The PDK used here is ASAP7 with modified .lib files: the timing, capacitance and power values were changed, while the .lef, .gds and wire RC files are unchanged. All results below are for the modified .lib, and differ from what the original PDK gives.

==> src/rtl/uart_pkg.sv <==
// uart_pkg: state encodings, word-length codes and helpers for uart_core.
// Parity logic is compiled in only when UART_CORE_PARITY_EN is defined.
package uart_pkg;

    typedef enum logic [2:0] {
        S_IDLE,
        S_START,
        S_DATA,
        S_PARITY,
        S_STOP
    } state_t;

    localparam logic [1:0] BITS5 = 2'b00;
    localparam logic [1:0] BITS6 = 2'b01;
    localparam logic [1:0] BITS7 = 2'b10;
    localparam logic [1:0] BITS8 = 2'b11;

    function automatic int clog2(input int v);
        int r;
        r = 0;
        for (int i = 0; i < 31; i++)
            if ((1 << i) < v) r = i + 1;
        return r;
    endfunction

    function automatic logic [3:0] nbits(input logic [1:0] b);
        unique case (b)
            BITS5:   return 4'd5;
            BITS6:   return 4'd6;
            BITS7:   return 4'd7;
            BITS8:   return 4'd8;
            default: return 4'd8;
        endcase
    endfunction

    function automatic logic [7:0] word_mask(input logic [1:0] b);
        return 8'hff >> (4'd8 - nbits(b));
    endfunction

endpackage

==> src/rtl/uart_fifo.sv <==
// uart_fifo: first-word-fall-through FIFO with occupancy output.
// Part of uart_core (optional parity via UART_CORE_PARITY_EN).
module uart_fifo
    import uart_pkg::*;
#(
    parameter int WIDTH = 8,
    parameter int DEPTH = 16,
    localparam int AW = clog2(DEPTH)
) (
    input  logic             clk,
    input  logic             rst_n,
    input  logic             wr_en,
    input  logic [WIDTH-1:0] wr_data,
    input  logic             rd_en,
    output logic [WIDTH-1:0] rd_data,
    output logic             full,
    output logic             empty,
    output logic [AW:0]      level
);

    logic [WIDTH-1:0] mem [DEPTH];
    logic [AW:0]      wr_ptr;
    logic [AW:0]      rd_ptr;
    logic             do_wr;
    logic             do_rd;

    assign empty   = wr_ptr == rd_ptr;
    assign full    = (wr_ptr[AW] != rd_ptr[AW]) &&
                     (wr_ptr[AW-1:0] == rd_ptr[AW-1:0]);
    assign level   = wr_ptr - rd_ptr;
    assign do_rd   = rd_en && !empty;
    // a pop frees the slot in the same cycle, so a full FIFO may still take a write
    assign do_wr   = wr_en && (!full || do_rd);
    assign rd_data = mem[rd_ptr[AW-1:0]];

    always_ff @(posedge clk) begin
        if (do_wr) mem[wr_ptr[AW-1:0]] <= wr_data;
    end

    always_ff @(posedge clk or negedge rst_n) begin
        if (!rst_n) begin
            wr_ptr <= '0;
            rd_ptr <= '0;
        end else begin
            if (do_wr) wr_ptr <= wr_ptr + 1'b1;
            if (do_rd) rd_ptr <= rd_ptr + 1'b1;
        end
    end

endmodule

==> src/rtl/uart_core.sv <==
// uart_core: UART with TX/RX FIFOs, 5..8 data bits, 1/2 stop bits.
// Parity generation/check compiled in with UART_CORE_PARITY_EN.
module uart_core
    import uart_pkg::*;
#(
    parameter int DATA_DEPTH = 16,
    parameter int DIV_WIDTH  = 16,
    localparam int LW = clog2(DATA_DEPTH) + 1
) (
    input  logic                 i_sys_clk,
    input  logic                 i_sys_rst_n,
    input  logic [DIV_WIDTH-1:0] i_baud_div,
    input  logic [1:0]           i_data_bits,
    input  logic                 i_stop2,
    input  logic                 i_parity_en,
    input  logic                 i_parity_odd,
    input  logic                 i_loopback,
    input  logic [7:0]           i_tx_data,
    input  logic                 i_tx_valid,
    output logic                 o_tx_ready,
    output logic [7:0]           o_rx_data,
    output logic                 o_rx_valid,
    input  logic                 i_rx_ready,
    output logic                 o_rx_frame_err,
    output logic                 o_rx_parity_err,
    output logic                 o_rx_overrun,
    input  logic                 i_clr_overrun,
    output logic [LW-1:0]        o_tx_level,
    output logic [LW-1:0]        o_rx_level,
    input  logic                 i_rx,
    output logic                 o_tx,
    output logic                 o_tx_busy
);

    logic par_en;
    logic par_odd;

    state_t               tx_st;
    logic [DIV_WIDTH-1:0] tx_cnt;
    logic [DIV_WIDTH-1:0] tx_div;
    logic [7:0]           tx_q;
    logic [7:0]           tx_sh;
    logic [3:0]           tx_bit;
    logic [3:0]           tx_nb;
    logic                 tx_empty;
    logic                 tx_full;
    logic                 tx_pop;
    logic                 tx_tick;
    logic                 tx_stop2;
    logic                 tx_pen;
    logic                 tx_par;

    assign o_tx_ready = !tx_full;
    assign tx_tick    = tx_cnt == tx_div;
    // reloading straight out of the last stop bit keeps frames gapless
    assign tx_pop     = !tx_empty && (tx_st == S_IDLE ||
                        (tx_st == S_STOP && tx_tick && !tx_stop2));

    uart_fifo #(.WIDTH(8), .DEPTH(DATA_DEPTH)) u_tx_fifo (
        .clk     (i_sys_clk),
        .rst_n   (i_sys_rst_n),
        .wr_en   (i_tx_valid && o_tx_ready),
        .wr_data (i_tx_data),
        .rd_en   (tx_pop),
        .rd_data (tx_q),
        .full    (tx_full),
        .empty   (tx_empty),
        .level   (o_tx_level)
    );

    always_ff @(posedge i_sys_clk or negedge i_sys_rst_n) begin
        if (!i_sys_rst_n) begin
            tx_st     <= S_IDLE;
            o_tx      <= 1'b1;
            o_tx_busy <= 1'b0;
            tx_cnt    <= '0;
            tx_div    <= '0;
            tx_sh     <= '0;
            tx_bit    <= '0;
            tx_nb     <= '0;
            tx_stop2  <= 1'b0;
            tx_pen    <= 1'b0;
            tx_par    <= 1'b0;
        end else if (tx_pop) begin
            tx_st     <= S_START;
            o_tx      <= 1'b0;
            o_tx_busy <= 1'b1;
            tx_cnt    <= '0;
            tx_div    <= i_baud_div;
            tx_sh     <= tx_q;
            tx_bit    <= '0;
            tx_nb     <= nbits(i_data_bits);
            tx_stop2  <= i_stop2;
            tx_pen    <= par_en;
            tx_par    <= par_odd ^ (^(tx_q & word_mask(i_data_bits)));
        end else if (tx_st != S_IDLE) begin
            tx_cnt <= tx_tick ? '0 : tx_cnt + 1'b1;
            if (tx_tick) begin
                unique case (tx_st)
                    S_START: begin
                        tx_st  <= S_DATA;
                        o_tx   <= tx_sh[0];
                        tx_sh  <= tx_sh >> 1;
                        tx_bit <= 4'd1;
                    end
                    S_DATA: begin
                        if (tx_bit == tx_nb) begin
                            tx_st <= tx_pen ? S_PARITY : S_STOP;
                            o_tx  <= tx_pen ? tx_par : 1'b1;
                        end else begin
                            o_tx   <= tx_sh[0];
                            tx_sh  <= tx_sh >> 1;
                            tx_bit <= tx_bit + 4'd1;
                        end
                    end
                    S_PARITY: begin
                        tx_st <= S_STOP;
                        o_tx  <= 1'b1;
                    end
                    S_STOP: begin
                        if (tx_stop2) begin
                            tx_stop2 <= 1'b0;
                        end else begin
                            tx_st     <= S_IDLE;
                            o_tx_busy <= 1'b0;
                        end
                    end
                    default: tx_st <= S_IDLE;
                endcase
            end
        end
    end

    logic                 rx_line;
    logic                 rx_m;
    logic                 rx_s;
    logic                 rx_prev;
    state_t               rx_st;
    logic [DIV_WIDTH-1:0] rx_cnt;
    logic [DIV_WIDTH-1:0] rx_div;
    logic [7:0]           rx_sh;
    logic [3:0]           rx_bit;
    logic [3:0]           rx_nb;
    logic                 rx_pen;
    logic                 rx_odd;
    logic                 rx_par;
    logic                 rx_perr;
    logic                 rx_tick;
    logic                 rx_push;
    logic [9:0]           rx_wd;
    logic [9:0]           rx_q;
    logic                 rx_full;
    logic                 rx_empty;

    assign rx_line = i_loopback ? o_tx : i_rx;
    assign rx_tick = rx_cnt == (rx_st == S_START ? rx_div >> 1 : rx_div);

    always_ff @(posedge i_sys_clk or negedge i_sys_rst_n) begin
        if (!i_sys_rst_n) begin
            rx_m    <= 1'b1;
            rx_s    <= 1'b1;
            rx_prev <= 1'b1;
        end else begin
            rx_m    <= rx_line;
            rx_s    <= rx_m;
            rx_prev <= rx_s;
        end
    end

    always_ff @(posedge i_sys_clk or negedge i_sys_rst_n) begin
        if (!i_sys_rst_n) begin
            rx_st   <= S_IDLE;
            rx_cnt  <= '0;
            rx_div  <= '0;
            rx_sh   <= '0;
            rx_bit  <= '0;
            rx_nb   <= '0;
            rx_pen  <= 1'b0;
            rx_odd  <= 1'b0;
            rx_par  <= 1'b0;
            rx_perr <= 1'b0;
            rx_push <= 1'b0;
            rx_wd   <= '0;
        end else begin
            rx_push <= 1'b0;
            if (rx_st != S_IDLE) rx_cnt <= rx_tick ? '0 : rx_cnt + 1'b1;
            unique case (rx_st)
                S_IDLE: begin
                    if (rx_prev && !rx_s) begin
                        rx_st  <= S_START;
                        rx_cnt <= '0;
                        rx_div <= i_baud_div;
                        rx_nb  <= nbits(i_data_bits);
                        rx_pen <= par_en;
                        rx_odd <= par_odd;
                    end
                end
                S_START: begin
                    if (rx_tick) begin
                        rx_st   <= rx_s ? S_IDLE : S_DATA;
                        rx_bit  <= '0;
                        rx_par  <= 1'b0;
                        rx_perr <= 1'b0;
                    end
                end
                S_DATA: begin
                    if (rx_tick) begin
                        rx_sh  <= {rx_s, rx_sh[7:1]};
                        rx_par <= rx_par ^ rx_s;
                        rx_bit <= rx_bit + 4'd1;
                        if (rx_bit + 4'd1 == rx_nb)
                            rx_st <= rx_pen ? S_PARITY : S_STOP;
                    end
                end
                S_PARITY: begin
                    if (rx_tick) begin
                        rx_perr <= rx_par ^ rx_s ^ rx_odd;
                        rx_st   <= S_STOP;
                    end
                end
                S_STOP: begin
                    // the word sits in the top bits of the shifter; realign to bit 0
                    if (rx_tick) begin
                        rx_push <= 1'b1;
                        rx_wd   <= {rx_perr, !rx_s, rx_sh >> (4'd8 - rx_nb)};
                        rx_st   <= S_IDLE;
                    end
                end
                default: rx_st <= S_IDLE;
            endcase
        end
    end

    always_ff @(posedge i_sys_clk or negedge i_sys_rst_n) begin
        if (!i_sys_rst_n) o_rx_overrun <= 1'b0;
        else if (rx_push && rx_full) o_rx_overrun <= 1'b1;
        else if (i_clr_overrun) o_rx_overrun <= 1'b0;
    end

    uart_fifo #(.WIDTH(10), .DEPTH(DATA_DEPTH)) u_rx_fifo (
        .clk     (i_sys_clk),
        .rst_n   (i_sys_rst_n),
        .wr_en   (rx_push && !rx_full),
        .wr_data (rx_wd),
        .rd_en   (i_rx_ready),
        .rd_data (rx_q),
        .full    (rx_full),
        .empty   (rx_empty),
        .level   (o_rx_level)
    );

    assign o_rx_valid     = !rx_empty;
    assign o_rx_data      = rx_empty ? 8'h00 : rx_q[7:0];
    assign o_rx_frame_err = !rx_empty && rx_q[8];

`ifdef UART_CORE_PARITY_EN
    assign par_en          = i_parity_en;
    assign par_odd         = i_parity_odd;
    assign o_rx_parity_err = !rx_empty && rx_q[9];
`else
    logic unused_par;
    assign par_en          = 1'b0;
    assign par_odd         = 1'b0;
    assign o_rx_parity_err = 1'b0;
    assign unused_par      = i_parity_en ^ i_parity_odd ^ rx_q[9];
`endif

endmodule

==> config.mk <==
export PLATFORM = asap7
export DESIGN_NAME = uart_core
export DESIGN_NICKNAME = d
export VERILOG_FILES = /design/src/rtl/uart_pkg.sv /design/src/rtl/uart_fifo.sv /design/src/rtl/uart_core.sv
export SDC_FILE = /design/constraint.sdc
export NUM_CORES = 1
export LEC_CHECK = 0
export BC_NLDM_LIB_FILES = /design/modified/asap7sc7p5t_AO_RVT_FF_nldm_211120.lib /design/modified/asap7sc7p5t_INVBUF_RVT_FF_nldm_220122.lib /design/modified/asap7sc7p5t_OA_RVT_FF_nldm_211120.lib /design/modified/asap7sc7p5t_SIMPLE_RVT_FF_nldm_211120.lib /design/modified/asap7sc7p5t_SEQ_RVT_FF_nldm_220123.lib
export BUFFER_PORTS_ARGS = -buffer_cell BUFx2_ASAP7_75t_R
export CAP_MARGIN = 10
export CORE_UTILIZATION = 49
export CORNER = BC
export CTS_CLUSTER_SIZE = 24
export DETAILED_ROUTE_END_ITERATION = 7
export PLACE_DENSITY = 0.67
export SLEW_MARGIN = 15
export SYNTH_ARGS = -nofsm -noshare
export SYNTH_HDL_FRONTEND = slang
export SYNTH_SLANG_ARGS = --single-unit
==> constraint.sdc <==
# times in ps, capacitances in fF
create_clock -name i_sys_clk -period 580 [get_ports i_sys_clk]
set_input_delay 29 -clock i_sys_clk [delete_from_list [all_inputs] [get_ports i_sys_clk]]
set_output_delay 29 -clock i_sys_clk [all_outputs]
set_load 5 [all_outputs]
==> asap7_excerpts/config.mk <==
# From asap7/config.mk (excerpt)
# The design's config.mk overrides what is set with ?=.
export DONT_USE_CELLS          = *x1p*_ASAP7* *xp*_ASAP7*
export DONT_USE_CELLS          += SDF* ICG*
export PLACE_DENSITY ?= 0.60
export MIN_ROUTING_LAYER       ?= M2
export MIN_CLK_ROUTING_LAYER   ?= M4
export MAX_ROUTING_LAYER       ?= M7
==> asap7_excerpts/tech.lef <==
# From asap7/lef/asap7_tech_1x_201209.lef (excerpt)
LAYER M2
  TYPE ROUTING ;
  DIRECTION HORIZONTAL ;
  WIDTH 0.018 ;
  PITCH 0.045 0.036 ;
END M2
LAYER M3
  TYPE ROUTING ;
  DIRECTION VERTICAL ;
  PITCH 0.036 ;
  WIDTH 0.018 ;
END M3
LAYER M4
  TYPE ROUTING ;
  DIRECTION HORIZONTAL ;
  PITCH 0.048 ;
  WIDTH 0.024 ;
END M4
LAYER M5
  TYPE ROUTING ;
  DIRECTION VERTICAL ;
  PITCH 0.048 ;
  WIDTH 0.024 ;
END M5
LAYER M6
  TYPE ROUTING ;
  DIRECTION HORIZONTAL ;
  PITCH 0.064 ;
  WIDTH 0.032 ;
END M6
LAYER M7
  TYPE ROUTING ;
  DIRECTION VERTICAL ;
  PITCH 0.064 ;
  WIDTH 0.032 ;
  TYPE ROUTING ;
  DIRECTION VERTICAL ;
END M7
# From asap7/lef/asap7sc7p5t_28_R_1x_220121a.lef (excerpt)
SITE asap7sc7p5t
  CLASS CORE ;
  SIZE 0.054 BY 0.270 ;
END asap7sc7p5t
==> asap7_excerpts/setRC.tcl <==
# From asap7/setRC.tcl (excerpt)
# Resistance in kohm and capacitance in fF, per um of wire. Final timing uses extracted values instead.
set_layer_rc -layer M2 -resistance 4.62311E-02 -capacitance 1.84542E-01
set_layer_rc -layer M3 -resistance 3.63251E-02 -capacitance 1.53955E-01
set_layer_rc -layer M4 -resistance 2.03083E-02 -capacitance 1.89434E-01
set_layer_rc -layer M5 -resistance 1.93005E-02 -capacitance 1.71593E-01
set_layer_rc -layer M6 -resistance 1.18619E-02 -capacitance 1.76146E-01
set_layer_rc -layer M7 -resistance 1.25311E-02 -capacitance 1.47030E-01
set_wire_rc -signal -resistance 3.23151E-02 -capacitance 1.73323E-01
set_wire_rc -clock -resistance 5.13971E-02 -capacitance 1.44549E-01
==> asap7_excerpts/modified/cells.lib <==
/* modified .lib (not the original values) */
/* An excerpt, not the whole library; the values are the modified ones that the flow read. Cells:
   for some kinds of gate, the type with the most instances after synthesis of run 1. Some cells of
   the worst setup path after synthesis of run 1 are included. Some of that path's arcs have their
   delay table, with only the index points near the path's slews and loads. Of an arc's conditions,
   only those that set its delay on the path are kept. Further tables are examples, with their first
   few index points only. All files have the units and conditions of the first. Other cells,
   attributes and tables are omitted. */
/* /design/modified/asap7sc7p5t_AO_RVT_FF_nldm_211120.lib (modified) */
library (asap7sc7p5t_AO_RVT_FF_nldm_211120) {
  delay_model : table_lookup;
  capacitive_load_unit (1,ff);
  leakage_power_unit : "1pW";
  time_unit : "1ps";
  voltage_unit : "1V";
  input_threshold_pct_fall : 50;
  input_threshold_pct_rise : 50;
  nom_voltage : 0.77;
  output_threshold_pct_fall : 50;
  output_threshold_pct_rise : 50;
  slew_lower_threshold_pct_fall : 10;
  slew_lower_threshold_pct_rise : 10;
  slew_upper_threshold_pct_fall : 90;
  slew_upper_threshold_pct_rise : 90;
  lu_table_template (delay_template_7x7_x1) {
    variable_1 : input_net_transition;
    variable_2 : total_output_net_capacitance;
  }
  cell (AO21x1_ASAP7_75t_R) {
    area : 0.08748;
    leakage_power () {
      value : 60.6912;
    }
    pin (Y) {
      direction : output;
      function : "(A1 * A2) + (B)";
      max_capacitance : 46.08;
    }
    pin (A1) {
      direction : input;
      capacitance : 0.880411;
    }
    pin (A2) {
      direction : input;
      capacitance : 0.900526;
    }
    pin (B) {
      direction : input;
      capacitance : 0.900937;
    }
  }
  cell (AO221x1_ASAP7_75t_R) {
    area : 0.1458;
    pin (Y) {
      direction : output;
      function : "(A1 * A2) + (B1 * B2) + (C)";
      max_capacitance : 46.08;
      timing () {
        related_pin : "C";
        timing_sense : positive_unate;
        timing_type : combinational;
        when : "(A1 * !A2 * B1 * !B2)";
        cell_fall (delay_template_7x7_x1) {
          index_1 ("20, 40");
          index_2 ("0.72, 1.44, 2.88");
          values ( \
            "24.1224, 26.6645, 30.8914", \
            "27.9274, 30.5219, 34.8431" \
          );
        }
      }
    }
    pin (A1) {
      direction : input;
      capacitance : 0.744645;
    }
    pin (A2) {
      direction : input;
      capacitance : 0.696101;
    }
    pin (B1) {
      direction : input;
      capacitance : 0.810018;
    }
    pin (B2) {
      direction : input;
      capacitance : 0.763372;
    }
    pin (C) {
      direction : input;
      capacitance : 0.758865;
    }
  }
}
/* /design/modified/asap7sc7p5t_INVBUF_RVT_FF_nldm_220122.lib (modified) */
library (asap7sc7p5t_INVBUF_RVT_FF_nldm_211120) {
  lu_table_template (delay_template_7x7_x1) {
    variable_1 : input_net_transition;
    variable_2 : total_output_net_capacitance;
  }
  cell (BUFx2_ASAP7_75t_R) {
    area : 0.0729;
    leakage_power () {
      value : 59.1454;
    }
    pin (Y) {
      direction : output;
      function : "A";
      max_capacitance : 92.16;
    }
    pin (A) {
      direction : input;
      capacitance : 0.727073;
    }
  }
  cell (BUFx6f_ASAP7_75t_R) {
    area : 0.1458;
    pin (Y) {
      direction : output;
      function : "A";
      max_capacitance : 184.32;
      timing () {
        related_pin : "A";
        timing_sense : positive_unate;
        timing_type : combinational;
        cell_fall (delay_template_7x7_x1) {
          index_1 ("5, 10, 20, 40");
          index_2 ("5.76, 11.52");
          values ( \
            "11.9637, 14.4303", \
            "13.4857, 15.9705", \
            "16.2762, 18.7155", \
            "20.331, 22.8834" \
          );
        }
      }
    }
    pin (A) {
      direction : input;
      capacitance : 1.67978;
    }
  }
  cell (INVx1_ASAP7_75t_R) {
    area : 0.04374;
    leakage_power () {
      value : 29.0284;
    }
    pin (Y) {
      direction : output;
      function : "!A";
      max_capacitance : 46.08;
    }
    pin (A) {
      direction : input;
      capacitance : 0.752088;
    }
  }
  cell (INVx2_ASAP7_75t_R) {
    area : 0.05832;
    pin (Y) {
      direction : output;
      function : "!A";
      max_capacitance : 92.16;
      timing () {
        related_pin : "A";
        timing_sense : negative_unate;
        timing_type : combinational;
        cell_fall (delay_template_7x7_x1) {
          index_1 ("20, 40");
          index_2 ("1.44, 2.88");
          values ( \
            "10.8229, 15.1623", \
            "13.5824, 19.4468" \
          );
        }
      }
    }
    pin (A) {
      direction : input;
      capacitance : 1.4525;
    }
  }
}
/* /design/modified/asap7sc7p5t_OA_RVT_FF_nldm_211120.lib (modified) */
library (asap7sc7p5t_OA_RVT_FF_nldm_211120) {
  lu_table_template (delay_template_7x7_x1) {
    variable_1 : input_net_transition;
    variable_2 : total_output_net_capacitance;
  }
  power_lut_template (power_template_7x7_x1) {
    variable_1 : input_transition_time;
    variable_2 : total_output_net_capacitance;
  }
  cell (OA21x2_ASAP7_75t_R) {
    area : 0.10206;
    leakage_power () {
      value : 99.4501;
    }
    pin (Y) {
      direction : output;
      function : "(A1 * B) + (A2 * B)";
      max_capacitance : 92.16;
      timing () {
        related_pin : "B";
        timing_sense : positive_unate;
        timing_type : combinational;
        when : "(A1 * !A2)";
        cell_rise (delay_template_7x7_x1) {
          index_1 ("10, 20, 40");
          index_2 ("1.44, 2.88, 5.76");
          values ( \
            "23.9942, 27.5632, 33.6938", \
            "26.5042, 30.0682, 36.2037", \
            "30.3982, 34.0551, 40.2821" \
          );
        }
      }
      internal_power () {
        related_pin : "B";
        when : "(!A1 * A2)";
        rise_power (power_template_7x7_x1) {
          index_1 ("5, 10, 20");
          index_2 ("1.44, 2.88, 5.76");
          values ( \
            "0.156981, 0.164246, 0.172341", \
            "0.152715, 0.159498, 0.168024", \
            "0.149277, 0.15413, 0.15712" \
          );
        }
      }
    }
    pin (A1) {
      direction : input;
      capacitance : 0.612173;
    }
    pin (A2) {
      direction : input;
      capacitance : 0.642005;
    }
    pin (B) {
      direction : input;
      capacitance : 0.629958;
    }
  }
}
/* /design/modified/asap7sc7p5t_SIMPLE_RVT_FF_nldm_211120.lib (modified) */
library (asap7sc7p5t_SIMPLE_RVT_FF_nldm_250407) {
  lu_table_template (delay_template_7x7) {
    variable_1 : input_net_transition;
    variable_2 : total_output_net_capacitance;
  }
  power_lut_template (power_template_7x7) {
    variable_1 : input_transition_time;
    variable_2 : total_output_net_capacitance;
  }
  cell (AND3x1_ASAP7_75t_R) {
    area : 0.08748;
    cell_leakage_power : 49.6514;
    leakage_power () {
      value : 49.6514;
    }
    pin (Y) {
      direction : output;
      function : "(A * B * C)";
      max_capacitance : 46.08;
    }
    pin (A) {
      direction : input;
      capacitance : 0.764387;
    }
    pin (B) {
      direction : input;
      capacitance : 0.716563;
    }
    pin (C) {
      direction : input;
      capacitance : 0.755138;
    }
  }
  cell (AND5x2_ASAP7_75t_R) {
    area : 0.2916;
    pin (Y) {
      direction : output;
      function : "(A * B * C * D * E)";
      max_capacitance : 368.64;
      timing () {
        related_pin : "C";
        timing_sense : positive_unate;
        timing_type : combinational;
        cell_rise (delay_template_7x7) {
          index_1 ("10, 20, 40");
          index_2 ("5.76, 11.52");
          values ( \
            "45.3987, 57.0061", \
            "47.5574, 59.1708", \
            "51.1794, 62.9125" \
          );
        }
      }
    }
    pin (A) {
      direction : input;
      capacitance : 1.27136;
    }
    pin (B) {
      direction : input;
      capacitance : 1.21516;
    }
    pin (C) {
      direction : input;
      capacitance : 1.25236;
    }
    pin (D) {
      direction : input;
      capacitance : 1.2134;
    }
    pin (E) {
      direction : input;
      capacitance : 1.19968;
    }
  }
  cell (FAx1_ASAP7_75t_R) {
    area : 0.20412;
    cell_leakage_power : 155.61;
    leakage_power () {
      value : 155.61;
    }
    pin (CON) {
      direction : output;
      function : "(!A * !B) + (!A * !CI) + (!B * !CI)";
      max_capacitance : 46.08;
      timing () {
        related_pin : "A";
        timing_sense : negative_unate;
        timing_type : combinational;
        cell_rise (delay_template_7x7) {
          index_1 ("5, 10, 20");
          index_2 ("0.72, 1.44");
          values ( \
            "12.501, 15.8651", \
            "13.7064, 17.0818", \
            "15.9112, 19.2865" \
          );
        }
      }
    }
    pin (SN) {
      direction : output;
      function : "(A * B * !CI) + (A * !B * CI) + (!A * B * CI) + (!A * !B * !CI)";
      max_capacitance : 46.08;
    }
    pin (A) {
      direction : input;
      capacitance : 2.18631;
    }
    pin (B) {
      direction : input;
      capacitance : 2.39892;
    }
    pin (CI) {
      direction : input;
      capacitance : 1.76688;
    }
  }
  cell (NAND2x1_ASAP7_75t_R) {
    area : 0.08748;
    cell_leakage_power : 94.1994;
    leakage_power () {
      value : 94.1994;
    }
    pin (Y) {
      direction : output;
      function : "(!A) + (!B)";
      max_capacitance : 46.08;
      internal_power () {
        related_pin : "B";
        rise_power (power_template_7x7) {
          index_1 ("5, 10, 20");
          index_2 ("0.72, 1.44");
          values ( \
            "0.227913, 0.249183", \
            "0.20787, 0.226324", \
            "0.200784, 0.211824" \
          );
        }
      }
    }
    pin (A) {
      direction : input;
      capacitance : 1.29478;
    }
    pin (B) {
      direction : input;
      capacitance : 1.29666;
    }
  }
  cell (NAND2x2_ASAP7_75t_R) {
    area : 0.1458;
    pin (Y) {
      direction : output;
      function : "(!A) + (!B)";
      max_capacitance : 92.16;
      timing () {
        related_pin : "A";
        timing_sense : negative_unate;
        timing_type : combinational;
        cell_rise (delay_template_7x7) {
          index_1 ("5, 10, 20, 40");
          index_2 ("1.44, 2.88, 5.76");
          values ( \
            "10.6291, 13.4134, 18.8181", \
            "12.9011, 15.7023, 21.1415", \
            "16.8708, 20.2238, 25.8983", \
            "22.6008, 26.913, 34.3127" \
          );
        }
      }
    }
    pin (A) {
      direction : input;
      capacitance : 2.51891;
    }
    pin (B) {
      direction : input;
      capacitance : 2.66611;
    }
  }
  cell (NOR2x1_ASAP7_75t_R) {
    area : 0.08748;
    cell_leakage_power : 32.111;
    leakage_power () {
      value : 32.111;
    }
    pin (Y) {
      direction : output;
      function : "(!A * !B)";
      max_capacitance : 46.08;
      timing () {
        related_pin : "A";
        timing_sense : negative_unate;
        timing_type : combinational;
        cell_rise (delay_template_7x7) {
          index_1 ("5, 10, 20");
          index_2 ("0.72, 1.44");
          values ( \
            "7.82545, 10.0042", \
            "9.23107, 11.4793", \
            "11.042, 13.7225" \
          );
        }
      }
    }
    pin (A) {
      direction : input;
      capacitance : 1.56879;
    }
    pin (B) {
      direction : input;
      capacitance : 1.59003;
    }
  }
  cell (OR3x1_ASAP7_75t_R) {
    area : 0.08748;
    cell_leakage_power : 80.0874;
    leakage_power () {
      value : 80.0874;
    }
    pin (Y) {
      direction : output;
      function : "(A) + (B) + (C)";
      max_capacitance : 46.08;
      timing () {
        related_pin : "A";
        timing_sense : positive_unate;
        timing_type : combinational;
        cell_rise (delay_template_7x7) {
          index_1 ("5, 10");
          index_2 ("0.72, 1.44");
          values ( \
            "10.6845, 12.9107", \
            "12.1897, 14.4187" \
          );
        }
      }
    }
    pin (A) {
      direction : input;
      capacitance : 0.738675;
    }
    pin (B) {
      direction : input;
      capacitance : 0.692901;
    }
    pin (C) {
      direction : input;
      capacitance : 0.730283;
    }
  }
  cell (TIEHIx1_ASAP7_75t_R) {
    area : 0.04374;
    cell_leakage_power : 0.985924;
    leakage_power () {
      value : 0.985924;
    }
    pin (H) {
      direction : output;
      function : "1";
    }
  }
  cell (XNOR2x2_ASAP7_75t_R) {
    area : 0.16038;
    cell_leakage_power : 131.21;
    leakage_power () {
      value : 131.21;
    }
    pin (Y) {
      direction : output;
      function : "(A * B) + (!A * !B)";
      max_capacitance : 92.16;
      timing () {
        related_pin : "A";
        timing_sense : non_unate;
        timing_type : combinational;
        cell_rise (delay_template_7x7) {
          index_1 ("20, 40, 80, 160");
          index_2 ("1.44, 2.88, 5.76");
          values ( \
            "31.0868, 34.0376, 39.338", \
            "34.87, 37.8205, 43.1188", \
            "40.3125, 43.27, 48.5752", \
            "48.2386, 51.2191, 56.5379" \
          );
        }
      }
    }
    pin (A) {
      direction : input;
      capacitance : 1.12553;
    }
    pin (B) {
      direction : input;
      capacitance : 1.05491;
    }
  }
}
/* /design/modified/asap7sc7p5t_SEQ_RVT_FF_nldm_220123.lib (modified) */
library (asap7sc7p5t_SEQ_RVT_FF_nldm_220123) {
  lu_table_template (delay_template_7x7) {
    variable_1 : input_net_transition;
    variable_2 : total_output_net_capacitance;
  }
  power_lut_template (passive_power_template_7x1) {
    variable_1 : input_transition_time;
  }
  cell (DFFASRHQNx1_ASAP7_75t_R) {
    area : 0.37908;
    pin (QN) {
      direction : output;
      function : "IQN";
      max_capacitance : 46.08;
      timing () {
        related_pin : "CLK";
        timing_sense : non_unate;
        timing_type : rising_edge;
        cell_rise (delay_template_7x7) {
          index_1 ("5, 10, 20");
          index_2 ("5.76, 11.52, 23.04");
          values ( \
            "61.5817, 79.691, 113.553", \
            "63.2603, 81.4103, 115.2", \
            "66.2421, 84.3853, 118.175" \
          );
        }
      }
    }
    pin (CLK) {
      direction : input;
      capacitance : 0.644035;
    }
    pin (D) {
      direction : input;
      capacitance : 0.797989;
    }
    pin (RESETN) {
      direction : input;
      capacitance : 1.02772;
    }
    pin (SETN) {
      direction : input;
      capacitance : 1.49051;
    }
    ff (IQN,IQNN) {
      clear : "!SETN";
      clocked_on : "CLK";
      next_state : "!D";
      preset : "!RESETN";
    }
  }
  cell (DFFHQNx1_ASAP7_75t_R) {
    area : 0.2916;
    leakage_power () {
      value : 119.051;
    }
    pin (QN) {
      direction : output;
      function : "IQN";
      max_capacitance : 46.08;
    }
    pin (CLK) {
      direction : input;
      capacitance : 0.668173;
      internal_power () {
        when : "(!D * !QN)";
        fall_power (passive_power_template_7x1) {
          index_1 ("5, 10, 20");
          values ( \
            "0.642345, 0.63716, 0.632546" \
          );
        }
      }
    }
    pin (D) {
      direction : input;
      capacitance : 0.795328;
    }
    ff (IQN,IQNN) {
      clocked_on : "CLK";
      next_state : "!D";
    }
  }
}
The following results are with the modified .lib, not the original.
* Word level (Yosys, flattened, before mapping)
Memories as Yosys holds them, arrays and structs flattened. Index checks and enable logic that the tools add are counted. Widths: inputs -> output; s select.
Cells by class: reduce and logical (&&, ||, !) cells 47, muxes and demuxes 64, bitwise gates (word level) 1, shift-type cells 1, eq/ne operators 31, add/sub/neg operators 11
Operator list (number):
- $mux 16 | 8
- $mux 8 | 5
- $mux 3 | 11
- $add 16x1->16 const B | 2
- $eq 16x16->1 | 2
- $mux 1 | 24
- $mux 4 | 6
- $add 5x1->5 const B | 4
- $eq 4x4->1 | 4
- $pmux 4 s2 | 2
- $pmux 4 s4 | 1
- $pmux 8 s2 | 1
- $pmux 3 s5 | 1
- $logic_and 1x1->1 | 14
- $eq 3x2->1 const B | 4
- $ne 2x2->1 const B | 6
- $pmux 3 s4 | 1
- $reduce_and 3->1 | 4
- $reduce_and 4->1 | 3
- $reduce_bool 2->1 | 6
- $eq 5x5->1 | 2
- $sub 5x5->5 | 2
- $ne 3x2->1 const B | 3
- $reduce_bool 3->1 | 3
- other kinds (20) | 36
Storage, ports and cells: logic and storage cells 184, memories 2, memory bits (writable) 288, register bits after elaboration 142, input port bits 36, output and inout port bits 25
Memory list:
- u_rx_fifo.mem | words 16, bits a word 10, rd ports 1, clocked after memory_dff 0, write ports 1, RTL line uart_fifo.sv:21 | logic [WIDTH-1:0] mem [DEPTH];
- u_tx_fifo.mem | words 16, bits a word 8, rd ports 1, clocked after memory_dff 0, write ports 1, RTL line uart_fifo.sv:21

* Logic depth before layout (Yosys ltp)
Gate-level depths: netlist of run 1.
word-level depth 10, depth in mapped cells 12, depth with buffers taken out 8

* Modules after synthesis
Synthesis of run 1 repeated with hierarchy kept, for this count alone.
Second synthesis, totals: cells, all modules 2418, area total of the unflattened synthesis 327.904 sq um
Modules (own cells, without submodules):
- uart_fifo at u_rx_fifo | instances 1, cells each 927, area an instance 121.524 sq um, seq. area each 50.447 sq um
- uart_core | instances 1, cells each 725, area an instance 105.340 sq um, seq. area each 46.248 sq um
- uart_fifo at u_tx_fifo | instances 1, cells each 766, area an instance 101.039 sq um, seq. area each 41.116 sq um

* Worst setup path after synthesis of run 1
Ideal clock, no wire load.
path kind reg2reg, from register u_tx_fifo.wr_ptr[1], to register tx_bit[0], data required time 563.5 ps, setup time 16.5 ps, path buffers 2, slack 231.3 ps, clock period less this slack 348.7 ps, stages on the path, launching flop included 11, arrival time 332.1 ps, cells stage by stage DFFASRHQNx1 > XNOR2x2 > AND5x2 > INVx2 > OA211x2 > AO221x1 > OA211x2 > BUFx6f > BUFx12f > NAND2x2 > OA21x2
On the way: cells in the longest elaborated chain, start to end 5, elaborated cells between the ends (all ways) 9, those cells by class eq/ne: 2; mux: 1; reduce/logical: 6
Ends and longest elaborated chain:
- from (decl) | RTL line uart_fifo.sv:22 | logic [AW:0] wr_ptr;
- from (signal assigned) | RTL line uart_fifo.sv:45 | if (do_wr) wr_ptr <= wr_ptr + 1'b1;
- $eq 5x5->1 (*) | RTL line uart_fifo.sv:27 | assign empty = wr_ptr == rd_ptr;
- $logic_not 1->1 (*) | RTL line uart_core.sv:56 | assign tx_pop = !tx_empty && (tx_st == S_IDLE ||
- $logic_and 1x1->1 (*) | RTL line uart_core.sv:56
- $ne 3x2->1 (no source line) (tied with other cells)
- $reduce_and 4->1 (no source line)
- to (signal assigned) | RTL line uart_core.sv:113 | tx_bit <= tx_bit + 4'd1;
- to (decl) | RTL line uart_core.sv:43 | logic [3:0] tx_bit;
Mark *: on every way between the ends. The rest lies on a longest branch, timed or not. A chain may end at the register's enable or synchronous reset.

* Final worst setup path of run 1
from register u_tx_fifo.rd_ptr[1], to output port o_tx_level[4]
On the way: cells in the longest elaborated chain, start to end 1
Ends and longest elaborated chain:
- from (decl) | RTL line uart_fifo.sv:23 | logic [AW:0] rd_ptr;
- from (signal assigned) | RTL line uart_fifo.sv:46 | if (do_rd) rd_ptr <= rd_ptr + 1'b1;
- $sub 5x5->5 | RTL line uart_fifo.sv:30 | assign level = wr_ptr - rd_ptr;
- to (decl) | RTL line uart_core.sv:28 | output logic [LW-1:0] o_tx_level,
Every way passes these cells.

* Use of the excerpt's cells after synthesis of run 1
Cells by type:
- NAND2x1 | number 337, area 29.481 sq um
- DFFHQNx1 | number 272, area 79.315 sq um
- OA21x2 | number 256, area 26.127 sq um
- INVx1 | number 207, area 9.054 sq um
- AO21x1 | number 142, area 12.422 sq um
- DFFASRHQNx1 | number 139, area 52.692 sq um
- BUFx2 | number 139, area 10.133 sq um
- OR3x1 | number 99, area 8.661 sq um
- AND3x1 | number 98, area 8.573 sq um
- NOR2x1 | number 70, area 6.124 sq um
- XNOR2x2 | number 43, area 6.896 sq um
- FAx1 | number 6, area 1.225 sq um
- AO221x1 | number 4, area 0.583 sq um
- BUFx6f | number 4, area 0.583 sq um
- NAND2x2 | number 4, area 0.583 sq um
- INVx2 | number 3, area 0.175 sq um
- AND5x2 | number 1, area 0.292 sq um
- TIEHIx1 | number 1, area 0.044 sq um
- types not in the excerpt (27) | number 480, area 53.392 sq um
- all cells | number 2305, area 306.355 sq um

* Slew, load and delay along the worst setup path after synthesis of run 1
Ideal clock, no wire load.
Launch: path kind reg2reg, launch clock arrival 0.0 ps
Arc by arc:
- DFFASRHQNx1 | pins CLK -> QN, transitions rise -> rise, input transition 0.0 ps, fanout 6, output load 7.42 fF, cell delay 65.1 ps, arrival at the output 65.1 ps
- XNOR2x2 | pins A -> Y, transitions rise -> rise, input transition 58.5 ps, fanout 2, output load 2.55 fF, cell delay 39.7 ps, arrival at the output 104.8 ps
- AND5x2 | pins C -> Y, transitions rise -> rise, input transition 16.9 ps, fanout 5, output load 5.22 fF, cell delay 45.8 ps, arrival at the output 150.6 ps
- INVx2 | pins A -> Y, transitions rise -> fall, input transition 29.8 ps, fanout 2, output load 1.04 fF, cell delay 10.7 ps, arrival at the output 161.3 ps
- OA211x2 | pins C -> Y, transitions fall -> fall, input transition 13.3 ps, fanout 3, output load 2.75 fF, cell delay 45.3 ps, arrival at the output 206.7 ps
- AO221x1 | pins C -> Y, transitions fall -> fall, input transition 20.4 ps, fanout 1, output load 0.43 fF, cell delay 23.2 ps, arrival at the output 229.8 ps
- OA211x2 | pins B -> Y, transitions fall -> fall, input transition 7.4 ps, fanout 1, output load 1.68 fF, cell delay 37.5 ps, arrival at the output 267.4 ps
- BUFx6f | pins A -> Y, transitions fall -> fall, input transition 16.7 ps, fanout 5, output load 6.70 fF, cell delay 15.7 ps, arrival at the output 283.1 ps
- BUFx12f | pins A -> Y, transitions fall -> fall, input transition 8.4 ps, fanout 10, output load 16.57 fF, cell delay 14.7 ps, arrival at the output 297.8 ps
- NAND2x2 | pins A -> Y, transitions fall -> rise, input transition 10.7 ps, fanout 1, output load 0.63 fF, cell delay 11.6 ps, arrival at the output 309.4 ps
- OA21x2 | pins B -> Y, transitions rise -> rise, input transition 11.2 ps, fanout 1, output load 0.80 fF, cell delay 22.7 ps, arrival at the output 332.1 ps
At the end point: arrival time 332.1 ps, data required time 563.5 ps, slack 231.3 ps

The following results are with the modified .lib, not the original.
==> out/results.tsv, run 1 <==
metric	value	unit
antennaDiodeCount	0	
nNetsFinal	2517	
clkLatencyLatePin	71	ps
drv_cap	0	
globalplace.congestion	0.5615	
synthTopCellsByArea	DFFHQNx1 26%, DFFASRHQNx1 17%, NAND2x1 9.6%	
overflow	0	
internal_power	2.269	mW
area_delta_synth_final	6.373	%
p_leak	178.1	nW
placementRows	92	
fmax	2.008	GHz
yosysTopAreaCellShare	0.2589	
io_buffers	57	
timing.final.crit_share	0.8584	
p_seq_frac	0.385	
avgRoutedWirePerCell	2.265	um
wl_m2	2.412	mm
grt_pass1_vias	18390	
ios	61	
total_power	3.815	mW
dpl.cell_count	2544	
dr_wl_m4	398	um
required	551	ps
core_area	619.7	um^2
ctsHtreeMaxLevel	1	
r2r_setup_slack	94	ps
crit_path_start_kind	flop	
start_util	0.4944	
cts_resized	0	
min_path_type	in -> reg	
syn_area_per_cell	0.1329	um^2
tns	0	ps
vdd_drop_max	0.007196	V
clkPwrFrac	0.198	
p_switching	1.546	mW
yosys.cell_types.count	45	
worst_pin_slew	237.7	ps
ant_nets	0	
drt-total-wl	6.051	mm
fp.dieW	27.00	um
die_y	27.00	um
worst-path-max-fanout	57	
swShare	0.4051	
yosys_warnings	1	
final.min_clock_period	497.9	ps
grt_usage	0.09803	
vias_per_cell	7.611	
final_cells	2672	
slew_headroom	0.2571	
first_pass_iters	4	
final_cell_mix	337 x NAND2x1, 272 x DFFHQNx1, 256 x OA21x2, 207 x INVx1, 154 x BUFx2	
dr_total_vias	20340	
cts_tree	done	
synth_seq_cells	411	
combinationalPowerShare	0.416	
worst-setup-path-type	reg -> out	
rsz0062_at_grt	false	
slew_viol_final	0	
cts_root_buffer	BUFx8	
dr_wl_m3	3.160	mm
fin_skew	10.31	ps
first_iter_violations	543	
yosysSeqAreaShare	0.4309	
grt_pass1_wl	9.532	mm
grt_max_degree	115	
cts_buffer_depth	3	
worstPathArrival	469	ps
async_flop_share	0.3382	
yosysTopAreaCell	DFFHQNx1	
clock_sinks	411	
syn_area	306.4	um^2
setup_viol	0	
drive_gt1_frac	0.3256	
die_area	729.2	um^2
cellPowerDensity	11710	nW/um^2
end_kind	primary output	
clkTransAtPathRegs	20	ps
numCtsBuffers	21	
synthCells	2305	
drc	0	
hold_violations	0	
layout_commonest_cell	NAND2x1	
ys.flop_type	DFFHQNx1	
hpwlAfterDp	3.961	mm
status	finished clean	
stage by stage:
stage	area (um^2)	hold WS (ps)	setup WS (ps)	utilization
after CTS	325.7	0.07909	85.05	0.5256
after detailed placement	311.5	36.23	102.8	0.5026
after global routing	325.9	2.091	62.00	0.5259
final	325.9	1.131	82.11	0.5259
after global placement	311.5	36.16	109.7	0.5026
after floorplan	312.4	0.6291	231.3	-
synth_stat cells, types with 2 or more instances:
cell           n
DFFHQNx1     272
INVx2          3
OAI21x1       21
AO32x1         6
AND3x1        98
OA21x2       256
BUFx2        139
BUFx6f         4
XNOR2x2       43
OR2x2         35
AND2x2        84
AOI21x1       85
AO221x1        4
NAND2x2        4
NAND2x1      337
OR4x1         15
XOR2x2        24
AND4x1        13
MAJx2          2
INVx1        207
AO21x1       142
DFFASRHQNx1  139
OAI22x1        7
OR3x1         99
NOR2x1        70
OA211x2      141
NOR2x2         2
BUFx3         17
OR5x1          4
AND5x1         3
BUFx4f         2
FAx1           6
XNOR2x1        2
AO22x1         8
routing by layer:
layer | up-vias | GRT usage | share of wire
M1 | 7875 | - | -
M2 | 11520 | 0.2377 | 0.40
M3 | 874 | 0.2124 | 0.52
M4 | 71 | 0.01218 | 0.066
M5 | 0 | 0.01156 | 0.013
M6 | 0 | 0 | 0
M7 | - | 0 | 0
power groups by stage:
stage	registers, mW	logic (mW)	clock network [mW]
after floorplan	1.45	1.43	0
after global placement	1.50	1.55	0
after detailed placement	1.50	1.56	0
after CTS	1.47	1.59	0.764
after global routing	1.49	1.66	0.790
final	1.47	1.59	0.757
what timing repair did:
action,4_1_cts,5_1_grt
setup buffers,0,0
endpoints found under the hold margin,106,5
hold buffers,90,2
kinds of logic after synthesis:
family / Yosys count / synth area share
buffers and inverters: 374 / 0.07186
adders and majority gates: 8 / 0.004854
and+or+nand+nor: 768 / 0.2234
DFF: 411 / 0.4309
AOI/OAI and AO/OA: 673 / 0.2324
other: 2 / 0.0002856
xor gates and xnor gates: 69 / 0.03622
flip-flops by register name, summed over array words and instances (netlist names), 5 cells and up:
register          flops
rx_sh                 8
u_tx_fifo.wr_ptr      5
rx_div               16
u_rx_fifo.wr_ptr      5
tx_cnt               16
tx_sh                 8
u_tx_fifo.mem       128
tx_div               16
rx_cnt               16
u_tx_fifo.rd_ptr      5
rx_wd                 9
u_rx_fifo.mem       144
u_rx_fifo.rd_ptr      5
worst paths after layout:
check                                     from                    to  cells after the start
max in group asynchronous          i_sys_rst_n                  rx_m                      6
max reg2reg                           rx_st[2]             rx_cnt[9]                      8
min                               i_tx_data[3]  u_tx_fifo.mem[12][3]                      2
max                        u_tx_fifo.rd_ptr[1]         o_tx_level[4]                     10
min in group asynchronous          i_sys_rst_n               rx_prev                      6
min reg2reg                u_rx_fifo.mem[2][0]   u_rx_fifo.mem[2][0]                      1
final cells by class:
type	count	area (um^2)
clock inverter	4	0.2916
timing repair buffer	172	13.12
sequential	411	132.0
fill	3196	293.8
clock buffer	32	7.407
multi-input combinational	1518	152.2
tie	140	6.124
inverter	211	9.317
tap	184	5.365
critical path, stage by stage, from the launching register on:
cell	delay, ps
DFFASRHQNx1	52
BUFx3	48
INVx1	89
BUFx3	37
FAx1	19
INVx1	21
FAx1	18
INVx1	21
FAx1	19
XOR2x2	40
BUFx2	18
(Power assumes the default switching activity.)
==> run 2, diff against run 1 <==
--- a/config.mk
+++ b/config.mk
@@ -12,7 +12,7 @@
 export CORNER = BC
 export CTS_CLUSTER_SIZE = 24
 export DETAILED_ROUTE_END_ITERATION = 7
-export PLACE_DENSITY = 0.67
+export PLACE_DENSITY = 0.66
 export SLEW_MARGIN = 15
 export SYNTH_ARGS = -nofsm -noshare
 export SYNTH_HDL_FRONTEND = slang
The following results are with the modified .lib, not the original.
==> run 2 against run 1 <==
Global-route usage grew 0.13 points. Hold slack gained 1.8 ps. Total power grew 0.46%. Critical path depth shrank 4. Sequential power is essentially flat. Flip-flop and latch count is the same. Utilization grew 0.14 points. Final cell count grew 0.22%.
==> out/results.tsv, run 2 (same netlist as run 1, synthesis figures left out) <==
metric	value	unit	change
crit_path_start_kind	flop		unchanged
required	551	ps	about the same
first_pass_iters	6		was 4
timing.final.crit_share	0.8456		was 0.8584
drt-total-wl	6.150	mm	was 6.051 mm
status	finished clean		unchanged
numCtsBuffers	21		unchanged
first_iter_violations	503		was 543
drive_gt1_frac	0.3272		was 0.3256
final.min_clock_period	490.4	ps	was 497.9 ps
placementRows	92		unchanged
multi_input_area	152.2	um^2	unchanged
ios	61		unchanged
area_delta_synth_final	6.658	%	was 6.373%
ctsHtreeMaxLevel	1		unchanged
die_area	729.2	um^2	unchanged
drc	0		unchanged
cts_hold_buf	92		was 90
place_area	312.1	um^2	was 311.5 um^2
grt_max_degree	85		was 115
final_cells	2678		was 2,672
hpwlAfterDp	4.107	mm	was 3.961 mm
fillers	3222		was 3,196
dpl.cell_count	2548		was 2,544
overflow	0		unchanged
avgRoutedWirePerCell	2.296	um	was 2.265 um
min_path_type	in -> reg		unchanged
worst_pin_slew	210.4	ps	was 237.7 ps
setup_viol	0		unchanged
drv_cap	0		unchanged
r2r_setup_slack	104	ps	was 94 ps
cts_buffer_depth	3		unchanged
register_area	132.0	um^2	unchanged
grt_usage	0.09935		was 0.09803
layout_commonest_cell	NAND2x1		unchanged
final_util	0.5273		was 0.5259
design_area	326.8	um^2	was 325.9 um^2
fin_skew	11.47	ps	was 10.31 ps
die_y	27.00	um	unchanged
ant_nets	0		unchanged
slew_headroom	0.3425		was 0.2571
antennaDiodeCount	0		unchanged
tns	0	ps	unchanged
cts_tree	done		unchanged
rsz0062_at_grt	false		unchanged
end_kind	primary output		unchanged
clock_sinks	411		unchanged
start_util	0.4944		unchanged
worstPathArrival	461	ps	was 469 ps
cellPowerDensity	11730	nW/um^2	was 11,710 nW/um^2
worst-path-max-fanout	53		was 57
nNetsFinal	2522		was 2,517
slew_viol_final	0		unchanged
vdd_drop_max	0.003798	V	was 0.007196 V
worst-setup-path-type	reg -> out		unchanged
hold_violations	0		unchanged
cts_root_buffer	BUFx8		unchanged
clkLatencyLatePin	69	ps	was 71 ps
clkTransAtPathRegs	25	ps	was 20 ps
largest_reg_flops	144		unchanged
cts_setup_buffers	0		unchanged
core_area	619.7	um^2	unchanged
vias_per_cell	7.566		was 7.611
p_leak	178.6	nW	was 178.1 nW
globalplace.congestion	0.5656		was 0.5615
total_power	3.833	mW	was 3.815 mW
cts_resized	0		unchanged
dr_total_vias	20260		was 20,340
io_buffers	57		unchanged
grt_pass1_vias	18500		was 18,390
final_cell_mix	337 x NAND2x1, 272 x DFFHQNx1, 256 x OA21x2, 207 x INVx1, 155 x BUFx2		was 337 x NAND2x1, 272 x DFFHQNx1, 256 x OA21x2, 207 x INVx1, 154 x BUFx2
fp.dieW	27.00	um	unchanged
grt_pass1_wl	9.602	mm	was 9.532 mm
fmax	2.039	GHz	was 2.008 GHz
[run 2: changes by cell type in the layout (fill, tap and decap cells not counted), sizes merged]
cell,before,now
BUF,204,211
INV,215,214
[run 2: where the power goes]
part	switching, mW	total (mW)	internal (mW)	leakage (nW)
registers	0.259	1.47	1.21	42.8
clock network	0.444	0.769	0.325	5.17
logic	0.842	1.59	0.751	131
total	1.55	3.83	2.29	179
[run 2: per-layer routing]
metal  wire [um]  global-route usage  vias to the layer above
M5            93             0.01271                        0
M2          2466              0.2389                    11480
M7             0                   0                        -
M1             -                   -                     7886
M6             0                   0                        0
M3          3189              0.2165                      804
M4           400             0.01175                       88
[run 2: stage by stage]
| stage | setup slack [ps] | hold WS [ps] |
|---|---|---|
| global route | 83.75 | 0.4264 |
| CTS | 104.9 | 0.04998 |
| finish | 89.58 | 2.928 |
| detailed placement | 122.8 | 36.51 |
| global placement | 125.1 | 37.11 |
| floorplan | 231.3 | 0.6291 |
[run 2: area by class of cell]
| cell class | instances | share of cell area |
|---|---|---|
| clock inverters | 3 | 0.0007139 |
| multi-input cells | 1518 | 0.4659 |
| inverters | 211 | 0.02851 |
| flip-flops and latches | 411 | 0.4040 |
| clock buffers | 34 | 0.02352 |
| well taps | 184 | 0.01642 |
| tie cells | 140 | 0.01874 |
| repair buffers | 177 | 0.04217 |
[run 2: worst paths after layout]
path,from,end,cells after the start
setup / recovery,u_rx_fifo.rd_ptr[1],o_rx_data[3],6
setup reg to reg,rx_st[1],rx_wd[8],8
max in group asynchronous,i_sys_rst_n,rx_prev,5
hold / removal,i_data_bits[1],rx_nb[3],4
hold reg to reg,rx_m,rx_s,1
min in group asynchronous,i_sys_rst_n,rx_wd[1],5
[run 2: worst max-delay path, stage by stage, from the launching register on]
cell and delay (ps):
DFFASRHQNx1 95, BUFx3 46, OA211x2 96, OR3x1 23
OA211x2 36, OA21x2 30, BUFx2 20
==> run 3, diff against run 2 <==
==> constraint.sdc (replaced) <==
# times in ps, capacitances in fF
create_clock -name i_sys_clk -period 460 [get_ports i_sys_clk]
set_input_delay 23 -clock i_sys_clk [delete_from_list [all_inputs] [get_ports i_sys_clk]]
set_output_delay 23 -clock i_sys_clk [all_outputs]
set_load 5 [all_outputs]
The following results are with the modified .lib, not the original.
==> run 3 against run 2 <==
Final cell count rose by 1.2%. Critical path depth rose by 5. Clock power rose by 28%. Die area did not move. Total power rose by 27%. Cell area rose by 0.83%. Register-to-register slack got worse by 55 ps. Via count rose by 1.5%. Wire length rose by 0.88%. Sequential share of layout area fell by 0.33 points.
==> out/results.tsv, run 3 (same netlist as run 1, synthesis figures left out) <==
metric	value	unit	change
overflow	0		unchanged
hold_violations	0		unchanged
status	finished clean		unchanged
layout_commonest_cell	NAND2x1		unchanged
avgRoutedWirePerCell	2.288	um	was 2.296 um
vias_per_cell	7.589		was 7.566
grt_pass1_wl	9.631	mm	was 9.602 mm
area_delta_synth_final	7.539	%	was 6.658%
vdd_drop_max	0.006806	V	was 0.003798 V
core_area	619.7	um^2	unchanged
hp-start	i_data_bits[0]		was i_data_bits[1]
grt_max_degree	87		was 85
ant_nets	0		unchanged
r2r_end	rx_wd[3]		was rx_wd[8]
clkLatencyLatePin	69	ps	about the same
die_area	729.2	um^2	unchanged
io_buffers	57		unchanged
whs_path_depth	4		unchanged
cts_tree	done		unchanged
slew_headroom	0.3532		was 0.3425
fmax	2.250	GHz	
cts_buffer_depth	3		unchanged
tns	0	ps	unchanged
first_iter_violations	414		was 503
wl_m2	2.435	mm	was 2.466 mm
grt_usage	0.1001		was 0.09935
required	437	ps	was 551 ps
timing.final.crit_share	0.9661		
worst-setup-path-type	reg -> out		unchanged
dr_total_vias	20570		was 20,260
end_kind	primary output		unchanged
fin_skew	9.300	ps	was 11.47 ps
worst-path-max-fanout	40		was 53
r2r_setup_slack	50	ps	was 104 ps
min_path_type	in -> reg		unchanged
die_y	27.00	um	unchanged
cts_root_buffer	BUFx8		unchanged
drive_gt1_frac	0.3360		was 0.3272
fp.dieW	27.00	um	unchanged
grt_pass1_vias	18520		was 18,500
antennaDiodeCount	0		unchanged
final.min_clock_period	444.4	ps	
cellPowerDensity	14790	nW/um^2	was 11,730 nW/um^2
cts_setup_buffers	0		unchanged
total_power	4.871	mW	was 3.833 mW
setup_viol	0		unchanged
worstPathArrival	421	ps	was 461 ps
final_util	0.5316		was 0.5273
drc	0		unchanged
dr_wl_m4	422	um	was 400 um
min_to	tx_nb[2]		was rx_nb[3]
first_pass_iters	4		was 6
final_cell_mix	337 x NAND2x1, 272 x DFFHQNx1, 256 x OA21x2, 207 x INVx1, 174 x BUFx2		was 337 x NAND2x1, 272 x DFFHQNx1, 256 x OA21x2, 207 x INVx1, 155 x BUFx2
numCtsBuffers	21		unchanged
drv_cap	0		unchanged
hpwlAfterDp	4.147	mm	was 4.107 mm
start_util	0.4944		unchanged
p_leak	180.5	nW	was 178.6 nW
reg2reg_from	rx_st[0]		was rx_st[1]
crit_path_start_kind	flop		unchanged
ios	61		unchanged
nNetsFinal	2557		was 2,522
clkTransAtPathRegs	17	ps	was 25 ps
drt-total-wl	6.204	mm	was 6.150 mm
placementRows	92		unchanged
clock_sinks	411		unchanged
place_worst_setup_slack	64.00	ps	was 122.8 ps
largest_reg_flops	144		unchanged
ctsHtreeMaxLevel	1		unchanged
cts_hold_buf	110		was 92
slew_viol_final	0		unchanged
dr_wl_m3	3.244	mm	was 3.189 mm
worst_pin_slew	207.0	ps	was 210.4 ps
fin_ws	15.58	ps	was 89.58 ps
globalplace.congestion	0.5648		was 0.5656
rsz0062_at_grt	false		unchanged
reg2regPathDepth	9		was 8
cts_resized	0		unchanged
## run 3: cell types whose count changed in the layout (fill, tap and decap cells not counted), sizes merged
cell / previous run / this run
BUF: 211 / 244
## run 3: per-stage QoR
step           cells  cell area (um^2)  hold WS (ps)
5_1_grt         2711             329.5        0.7179
2_1_floorplan   2443             312.4        -5.371
6_report        2711             329.5         4.681
3_5_place_dp    2564             313.2         31.05
3_3_place_gp    2564             313.2         31.75
4_1_cts         2709             329.3        0.1380
## run 3: final cells by class
cell class | count | area, um^2
clock buffers | 32 | 7.844
clock inverters | 3 | 0.2187
fillers | 3171 | 290.3
inverters | 211 | 9.317
multi-input cells | 1518 | 152.2
flip-flops and latches | 411 | 132.0
well taps | 184 | 5.365
tie cells | 140 | 6.124
repair buffers | 212 | 16.33
## run 3: critical path: stages, from the launching register on
cell	delay [ps]
DFFASRHQNx1	57
BUFx3	29
INVx1	30
BUFx3	29
AND2x2	29
FAx1	12
INVx1	22
FAx1	15
INVx1	25
FAx1	18
XOR2x2	36
BUFx2	18
## run 3: per-layer routing
metal  vias to the layer above  GRT usage  share of wire
M7                           -          0              0
M6                           0          0              0
M5                           0    0.01276          0.016
M4                          96    0.01344          0.068
M3                         862     0.2196           0.52
M2                       11660     0.2378           0.39
M1                        7955          -              -
## run 3: worst max-delay path by stage
stage / from / endpoint / depth (start not counted) / slack, ps
2_1_floorplan: u_tx_fifo.wr_ptr[1] / tx_bit[0] / 10 / 111
3_3_place_gp: rx_st[0] / rx_wd[8] / 9 / 67
3_5_place_dp: rx_st[0] / rx_wd[8] / 9 / 64
4_1_cts: u_tx_fifo.rd_ptr[0] / o_tx_level[4] / 11 / 32
5_1_grt: u_tx_fifo.rd_ptr[0] / o_tx_level[4] / 11 / 12
6_report: u_tx_fifo.rd_ptr[0] / o_tx_level[4] / 11 / 16
## run 3: report_power, final
group / switching [mW] / total (mW) / internal, mW
Combinational: 1.11 / 2.06 / 0.954
Clock: 0.560 / 0.986 / 0.425
Sequential: 0.293 / 1.82 / 1.53
Total: 1.96 / 4.87 / 2.91
